## src/rtl/regfile_write_arbiter.sv

```systemverilog
// Round-robin arbiter for three register-file write requesters.
// It issues registered grants and drives the register-file write port.
module regfile_write_arbiter #(
    parameter int ADDR_WIDTH = 5,
    parameter int NUM_REQ    = 3
) (
    input  logic                  i_Clk,
    input  logic                  i_Rst,
    input  logic [NUM_REQ-1:0]    i_Req,
    input  logic [ADDR_WIDTH-1:0] i_Addr0,
    input  logic [ADDR_WIDTH-1:0] i_Addr1,
    input  logic [ADDR_WIDTH-1:0] i_Addr2,
    output logic [NUM_REQ-1:0]    o_Gnt,
    output logic                  o_WE,
    output logic [1:0]            o_WDSrc,
    output logic [ADDR_WIDTH-1:0] o_WAddr,
    output logic                  o_Busy
);

    // Handshake: i_Req[k] is the valid and o_Gnt[k] the ready/ack. A requester
    // holds i_Req[k], address and data until the end of the cycle in which
    // o_Gnt[k] is high; that cycle completes the transfer. Withdrawing before
    // a grant is legal and simply yields no grant.

    logic [NUM_REQ-1:0]    r_Gnt;
    logic                  r_WE;
    logic [1:0]            r_WDSrc;
    logic [ADDR_WIDTH-1:0] r_WAddr;
    logic [1:0]            r_Ptr;

    logic [NUM_REQ-1:0]    w_ReqEff;
    logic [1:0]            w_Order [3];
    logic [1:0]            w_Sel;
    logic                  w_Found;
    logic [ADDR_WIDTH-1:0] w_SelAddr;

    // The requester granted last cycle is masked so nobody wins twice in a row.
    assign w_ReqEff = i_Req & ~r_Gnt;

    always_comb begin
        w_Order[0] = 2'd0;
        w_Order[1] = 2'd1;
        w_Order[2] = 2'd2;
        case (r_Ptr)
            2'd1: begin
                w_Order[0] = 2'd1;
                w_Order[1] = 2'd2;
                w_Order[2] = 2'd0;
            end
            2'd2: begin
                w_Order[0] = 2'd2;
                w_Order[1] = 2'd0;
                w_Order[2] = 2'd1;
            end
            default: begin
                w_Order[0] = 2'd0;
                w_Order[1] = 2'd1;
                w_Order[2] = 2'd2;
            end
        endcase
    end

    // Scan from lowest priority to highest so the last match wins.
    always_comb begin
        w_Sel   = 2'd0;
        w_Found = 1'b0;
        for (int i = 2; i >= 0; i--) begin
            if (w_ReqEff[w_Order[i]]) begin
                w_Sel   = w_Order[i];
                w_Found = 1'b1;
            end
        end
    end

    always_comb begin
        w_SelAddr = i_Addr0;
        case (w_Sel)
            2'd1:    w_SelAddr = i_Addr1;
            2'd2:    w_SelAddr = i_Addr2;
            default: w_SelAddr = i_Addr0;
        endcase
    end

    always_ff @(posedge i_Clk) begin
        if (i_Rst) begin
            r_Gnt   <= '0;
            r_WE    <= 1'b0;
            r_WDSrc <= 2'd0;
            r_WAddr <= '0;
            r_Ptr   <= 2'd0;
        end else if (w_Found) begin
            r_Gnt   <= {{(NUM_REQ-1){1'b0}}, 1'b1} << w_Sel;
            // Register 0 is hard-wired; the request is consumed without a write.
            r_WE    <= (w_SelAddr != '0);
            r_WDSrc <= w_Sel;
            r_WAddr <= w_SelAddr;
            r_Ptr   <= (w_Sel == 2'd2) ? 2'd0 : w_Sel + 2'd1;
        end else begin
            r_Gnt <= '0;
            r_WE  <= 1'b0;
        end
    end

    assign o_Gnt   = r_Gnt;
    assign o_WE    = r_WE;
    assign o_WDSrc = r_WDSrc;
    assign o_WAddr = r_WAddr;
    assign o_Busy  = (|i_Req) | (|r_Gnt);

endmodule
```

## config.mk

```make
export PLATFORM = ihp-sg13g2
export DESIGN_NAME = regfile_write_arbiter
export DESIGN_NICKNAME = d
export VERILOG_FILES = /design/src/rtl/regfile_write_arbiter.sv
export SDC_FILE = /design/constraint.sdc
export NUM_CORES = 1
export LEC_CHECK = 0
export ABC_CLOCK_PERIOD_IN_PS = 1300
export BUFFER_PORTS_ARGS = -buffer_cell sg13g2_buf_4
export CAP_MARGIN = 20
export CORE_AREA = 35 35 98 101
export DETAILED_ROUTE_END_ITERATION = 12
export DIE_AREA = 0 0 133 136
export SLEW_MARGIN = 20
export SYNTH_ARGS = -nofsm -noshare
export SYNTH_HDL_FRONTEND = slang
export SYNTH_SLANG_ARGS = --single-unit
```

## constraint.sdc

```tcl
create_clock -name i_Clk -period 1.3 [get_ports i_Clk]
set_input_delay 0.26 -clock i_Clk [delete_from_list [all_inputs] [get_ports i_Clk]]
set_output_delay 0.26 -clock i_Clk [all_outputs]
set_load 0.03 [all_outputs]
```

==> out/results.ini, run 1 <==
[sta]
timing.slew.headroom_pct=89.5
finalHoldViolCount=0
period_share_pct=98.0
timing_worst_slew_pin_value_ns=0.264
max_freq_ghz=0.785
final.hold.worst_slack_ns=0.229
report.final.setup_viol=0
slew_violations=0
worst_clock_skew_ns=0.00511
timing.final.crit_period_ns=1.27
timing.final.ws_setup_ns=0.0263
max_fanout_violation_count=0
rsz_0062_raised_after_global_routing=yes

[place]
gp_congestion=0.525
place_ws_ns=-0.0800
numPlacedInstances=126
dp_hpwl_um=3130
io_buffers=31

[die]
io-pin-count=32
tap_cells=0
rows=16
core_sq_um=3800
die_h_um=136
fp.dieW_um=133
die_area_sq_um=18100
initial_core_util_pct=32.3

[critical_path]
end_kind=flop
cp.required_ns=1.36
path_cells=nand3b_1 > nor2_2 > o21ai_1 > a221oi_1 > and4_1 > a21oi_2
reg2reg_setup_slack_ns=0.03
crit_path_top_delay_cell=sg13g2_a221oi_1
critical_path.top_delay_family=compound AO/OA/AOI/OAI gates
path_buf_inv=0
critical_path_peak_fanout=6
critical_path.startpoint_type=flop
timing.critical_path.slowest_cell_delay_ns=0.24
timing.critical_path.arrival_ns=1.33
criticalPathCategory=flop to flop

[detailed_routing]
vias_post_dr=769
wl_per_cell_um=28.0
route.detailed.drc=0
metal4_wirelength_um=143
via_per_inst=5.45
metal3_wirelength_um=2110
remaining_antenna_violation_count=0
top_layer=Metal4
dr.pass1.iters=4
drt_iter0_drc=44
wl_um=3960
routedLengthmetal2_um=1700

[logic_synthesis]
synth_top_cell_by_area=sg13g2_dfrbpq_1
most_common_cell_in_the_synthesized_netlist=sg13g2_dfrbpq_1
synth.top_cell.area_share_pct=47.9
synth_top_cells_by_area=sg13g2_dfrbpq_1 (48%), sg13g2_o21ai_1 (6.6%), sg13g2_a221oi_1 (5.9%)
mappedNetlistArea_sq_um=1230
ys_types=22
synth.yosys.seq_area_share_pct=47.9
netlist_top_cells_count=sg13g2_dfrbpq_1 (12), sg13g2_o21ai_1 (9), sg13g2_nor2b_1 (8)
yosys_register_bits=12
yosys_warnings=1
synthCells=82
ys_flop_type=sg13g2_dfrbpq_1
synthesis.area_per_instance_sq_um=15.0

[pwr]
power.share.clock_pct=13.1
leakagePower_uw=0.131
worst_ir_drop_on_vdd_uv=5180
power_density_nw_per_um2=490
reg_power_share_pct=59.2
netSwitchingPower_uw=225
design_power_total_uw=946
p_int_uw=721
swShare_pct=23.8
combPwrFrac_pct=27.7

[global_route]
globalRouteTotalUtil_pct=2.86
global_route_wire_length_before_repair_um=5410
gr-total-overflow=0
maximum_number_of_pins_on_one_net_before_global_route_repair=8
antenna_found_initial=0
vias_in_the_first_global_route=729

[layout]
insertedDiodeCount=0
final_util_pct=50.7
fraction_of_layout_cells_with_a_size_suffix_above_1_pct=33.3
non_filler_cells_final=141
fillers=228
finish.net_count=163
synthToLayoutAreaGrowth_pct=57.0

[clocking]
worst_skew_pair.late_latency_ns=0.17
cts_made_buffers=3
cts_root_buffer=sg13g2_buf_2
cts_tree=built
hold_fix_buffers_at_cts=0
clk_pin_slew_ns=0.07
cts.sink_count=12
clock_h_tree_levels=1
cts-root-to-sink-buffers=2

[hold_path]
worstHoldPathType=input port to flop

[status]
run_status=complete, no violations

[flow_run]
cap_violations=0

-- layer usage --
metal / up-vias / global-route usage, %
Metal1: 396 / -
Metal2: 347 / 6.03
Metal3: 26 / 5.45
Metal4: 0 / 0
Metal5: - / 0
-- registers in the layout, indices dropped and copies added (netlist names) --
signal / cells
o_Gnt: 3
o_WAddr: 5
o_WDSrc: 2
o_WE: 1
r_Ptr: 1
-- layout make-up --
type                            count  area (sq um)  area share (%)
Clock buffer                        3          27.2            1.41
Inverter                            6          32.7            1.69
Multi-Input combinational cell     59           590            30.6
Sequential cell                    12           595            30.9
Tie cell                           12          87.1            4.52
Timing Repair Buffer               49           597            31.0
-- layout by cell type (no fill, tap or decap), drive strengths merged --
cell,instances
nor4,1
nand3,1
nor2,6
nor3,6
dfrbpq,12
a21oi,4
buf,52
nand2b,5
and4,1
a21o,2
o21ai,9
inv,6
nand2,8
nor2b,9
tiehi,12
and2,1
a221oi,5
nand3b,1
-- power groups by stage --
stage / Clock, uW / Sequential, uW / Combinational, uW
6_report: 124 / 560 / 262
2_1_floorplan: 0 / 591 / 103
5_1_grt: 140 / 561 / 285
4_1_cts: 129 / 557 / 244
3_3_place_gp: 0 / 567 / 235
3_5_place_dp: 0 / 567 / 238
-- cell families after synthesis --
logic type             count (synthesis)  share of synthesized area (%)
and+or+nand+nor                       39                           29.0
AOI/OAI and AO/OA                     20                           17.6
DFF                                   12                           47.9
buffers and inverters                 10                           5.02
other                                  1                          0.591
-- path summary, 6_finish.rpt --
check                           startpoint          to  cells after the start
worst max-delay path            o_WDSrc[0]        o_WE                      6
worst max register to register  o_WDSrc[0]        o_WE                      6
worst min-delay path                 i_Rst  o_WAddr[2]                      2
worst min register to register  o_WAddr[4]  o_WAddr[4]                      3
-- stage by stage --
stage	cell area, sq um	TNS (ns)
4_1_cts	1840	0
3_3_place_gp	1790	-0.0291
5_1_grt	1930	-0.0820
2_1_floorplan	1310	0
3_5_place_dp	1790	-0.163
6_report	1930	0
-- worst reg2reg max path: stages (launching register included) --
cell	delay (ns)
sg13g2_dfrbpq_2	0.22
sg13g2_nand3b_1	0.15
sg13g2_nor2_2	0.08
sg13g2_o21ai_1	0.16
sg13g2_a221oi_1	0.24
sg13g2_and4_1	0.22
sg13g2_a21oi_2	0.08
-- timing repair --
action / in CTS / in global routing
gates resized for setup: 0 / 8
pin swaps: 2 / 6
endpoints found under the setup margin: 1 / 5
setup buffers: 3 / 9
No activity file was read; power rests on OpenSTA's default activity.
==> run 2: changes to the inputs <==
- ABC_CLOCK_PERIOD_IN_PS: 1300 -> 1400
- clock period: 1.3 -> 1.4 ns (I/O delays scaled with it)
==> out/results.ini, run 2 (synthesis gave the netlist of run 1 again) <==
[detailed_routing]
routedLengthmetal2_um=1380  ; -19%
metal4_wirelength_um=18  ; -87%
via_per_inst=5.16  ; -5.3%
route.detailed.drc=0  ; unchanged
wl_per_cell_um=27.0  ; -3.7%
drt_iter0_drc=9  ; -80%
vias_post_dr=661  ; -14%
wl_um=3460  ; -13%
metal3_wirelength_um=2060  ; -2.5%
dr.pass1.iters=3  ; -1
remaining_antenna_violation_count=0  ; unchanged

[sta]
timing.slew.headroom_pct=89.7  ; +0.22 points
worst_clock_skew_ns=0.00491  ; -0.000199 ns
slew_violations=0  ; unchanged
timing_worst_slew_pin_value_ns=0.258  ; -0.00544 ns
finalHoldViolCount=0  ; unchanged
max_freq_ghz=0.804  ; +2.4%
report.final.setup_viol=0  ; unchanged
timing.final.ws_setup_ns=0.156  ; +0.129 ns
max_fanout_violation_count=0  ; unchanged
setup_tns_ns=0  ; unchanged
rsz_0062_raised_after_global_routing=no
timing.final.crit_period_ns=1.24  ; -0.0294 ns
period_share_pct=88.9  ; -9.1 points

[clocking]
cts_setup_buffers=0  ; -3
cts_tree=built
clock_h_tree_levels=1  ; unchanged
clk_pin_slew_ns=0.07  ; about the same
worst_skew_pair.late_latency_ns=0.17  ; about the same
cts_made_buffers=3  ; unchanged
cts-root-to-sink-buffers=2  ; unchanged
postCtsResizedCells=0  ; unchanged
cts.sink_count=12  ; unchanged
hold_fix_buffers_at_cts=0  ; unchanged
cts_root_buffer=sg13g2_buf_2

[critical_path]
end_kind=flop
timing.critical_path.arrival_ns=1.29  ; -0.04 ns
criticalPathCategory=flop to flop
cp.required_ns=1.45  ; +0.09 ns
critical_path.startpoint_type=flop
critical_path_peak_fanout=6  ; unchanged

[pwr]
worst_ir_drop_on_vdd_uv=1550  ; -70%
power_density_nw_per_um2=468  ; -4.5%
power.share.clock_pct=12.9  ; -0.2 points
netSwitchingPower_uw=189  ; -16%
leakagePower_uw=0.136  ; +4.0%
reg_power_share_pct=61.7  ; +2.5 points
p_int_uw=652  ; -9.6%
combPwrFrac_pct=25.4  ; -2.3 points
swShare_pct=22.5  ; -1.3 points

[die]
rows=16  ; unchanged
fp.dieW_um=133  ; unchanged
core_sq_um=3800  ; unchanged
die_area_sq_um=18100  ; unchanged
tap_cells=0  ; unchanged
io-pin-count=32  ; unchanged
die_h_um=136  ; unchanged
initial_core_util_pct=32.3  ; unchanged

[global_route]
grt_most_used_layer=Metal3
grtUsagemetal3_pct=5.65  ; +0.20 points
gr-total-overflow=0  ; unchanged
use_metal2_pct=5.17  ; -0.86 points
maximum_number_of_pins_on_one_net_before_global_route_repair=9  ; +1
globalRouteTotalUtil_pct=2.73  ; -0.13 points
vias_in_the_first_global_route=747  ; +2.5%
gr-usage-metal4_pct=0  ; unchanged
global_route_wire_length_before_repair_um=5240  ; -3.1%
antenna_found_initial=0  ; unchanged

[place]
gp_congestion=0.531  ; +1.2%
place_ws_ns=0.0254  ; +0.105 ns
dp_hpwl_um=3100  ; -1.1%
io_buffers=31  ; unchanged

[layout]
fillers=234  ; +2.6%
multi_input_comb_area_sq_um=572  ; -3.1%
largest_register_ffs=5  ; unchanged
synthToLayoutAreaGrowth_pct=46.1
layout_commonest_cell=sg13g2_buf_4
finish.net_count=150  ; -8.0%
insertedDiodeCount=0  ; unchanged
seqCellArea_sq_um=588  ; -1.2%
fraction_of_layout_cells_with_a_size_suffix_above_1_pct=30.5  ; -2.9 points
mostFrequentLayoutCells=sg13g2_buf_4 (31), sg13g2_dfrbpq_1 (12), sg13g2_tiehi (12), sg13g2_o21ai_1 (9), sg13g2_nor2b_1 (8)

[hold_path]
worstHoldPathType=input port to flop

[status]
run_status=complete, no violations

[flow_run]
cap_violations=0  ; unchanged

-- run 2: cell count changes in the layout (fill, tap and decap cells not counted) --
cell / before / now
sg13g2_a21o_1: 1 / 2
sg13g2_a21o_2: 1 / 0
sg13g2_a21oi_1: 2 / 4
sg13g2_a21oi_2: 2 / 0
sg13g2_buf_1: 17 / 4
sg13g2_buf_2: 3 / 4
sg13g2_buf_8: 1 / 0
sg13g2_dfrbpq_1: 8 / 12
sg13g2_dfrbpq_2: 4 / 0
sg13g2_nand2b_1: 3 / 4
sg13g2_nand2b_2: 2 / 1
-- run 2: metal layers --
layer / part of all wire [%] / up-vias
Metal2: 40 / 286
Metal3: 60 / 4
Metal1: - / 371
Metal5: 0 / -
Metal4: 0.52 / 0
-- run 2: worst paths after layout --
path / startpoint / to / slack, ns / cells after the start
min reg2reg: o_WAddr[4] / o_WAddr[4] / 0.36 / 3
min: i_Rst / o_WAddr[0] / 0.26 / 2
max reg2reg: o_WDSrc[0] / o_WE / 0.16 / 6
max: o_WDSrc[0] / o_WE / 0.16 / 6
-- run 2: cell type report --
class | count | share of cell area, %
clock buffer | 3 | 1.52
sequential | 12 | 32.8
inverter | 6 | 1.82
tie | 12 | 4.85
timing repair buffer | 36 | 27.2
multi-input combinational | 59 | 31.9
-- run 2: power by group through the flow --
| stage | sequential [uW] | combinational, uW | clock, uW |
|---|---|---|---|
| 6_report | 519 | 214 | 108 |
| 2_1_floorplan | 549 | 95.2 | 0 |
| 4_1_cts | 519 | 215 | 115 |
| 3_5_place_dp | 528 | 213 | 0 |
| 5_1_grt | 521 | 235 | 125 |
| 3_3_place_gp | 526 | 212 | 0 |
-- run 2: through the flow --
stage | total power, uW | std cells | hold WS [ns] | cell area, sq um | utilization [%]
floorplan | 644 | 93 | 0.309 | 1310 | -
global route | 880 | 128 | 0.250 | 1790 | 47.2
finish | 841 | 128 | 0.256 | 1790 | 47.2
CTS | 848 | 126 | 0.252 | 1780 | 46.8
global placement | 738 | 123 | 0.347 | 1750 | 46.1
detailed placement | 741 | 123 | 0.354 | 1750 | 46.1
-- run 2: critical path: stages, from the launching register on --
cell,delay [ns]
sg13g2_dfrbpq_1,0.24
sg13g2_nand3b_1,0.15
sg13g2_nor2_2,0.10
sg13g2_o21ai_1,0.17
sg13g2_a221oi_1,0.22
sg13g2_and4_1,0.20
sg13g2_a21oi_1,0.06
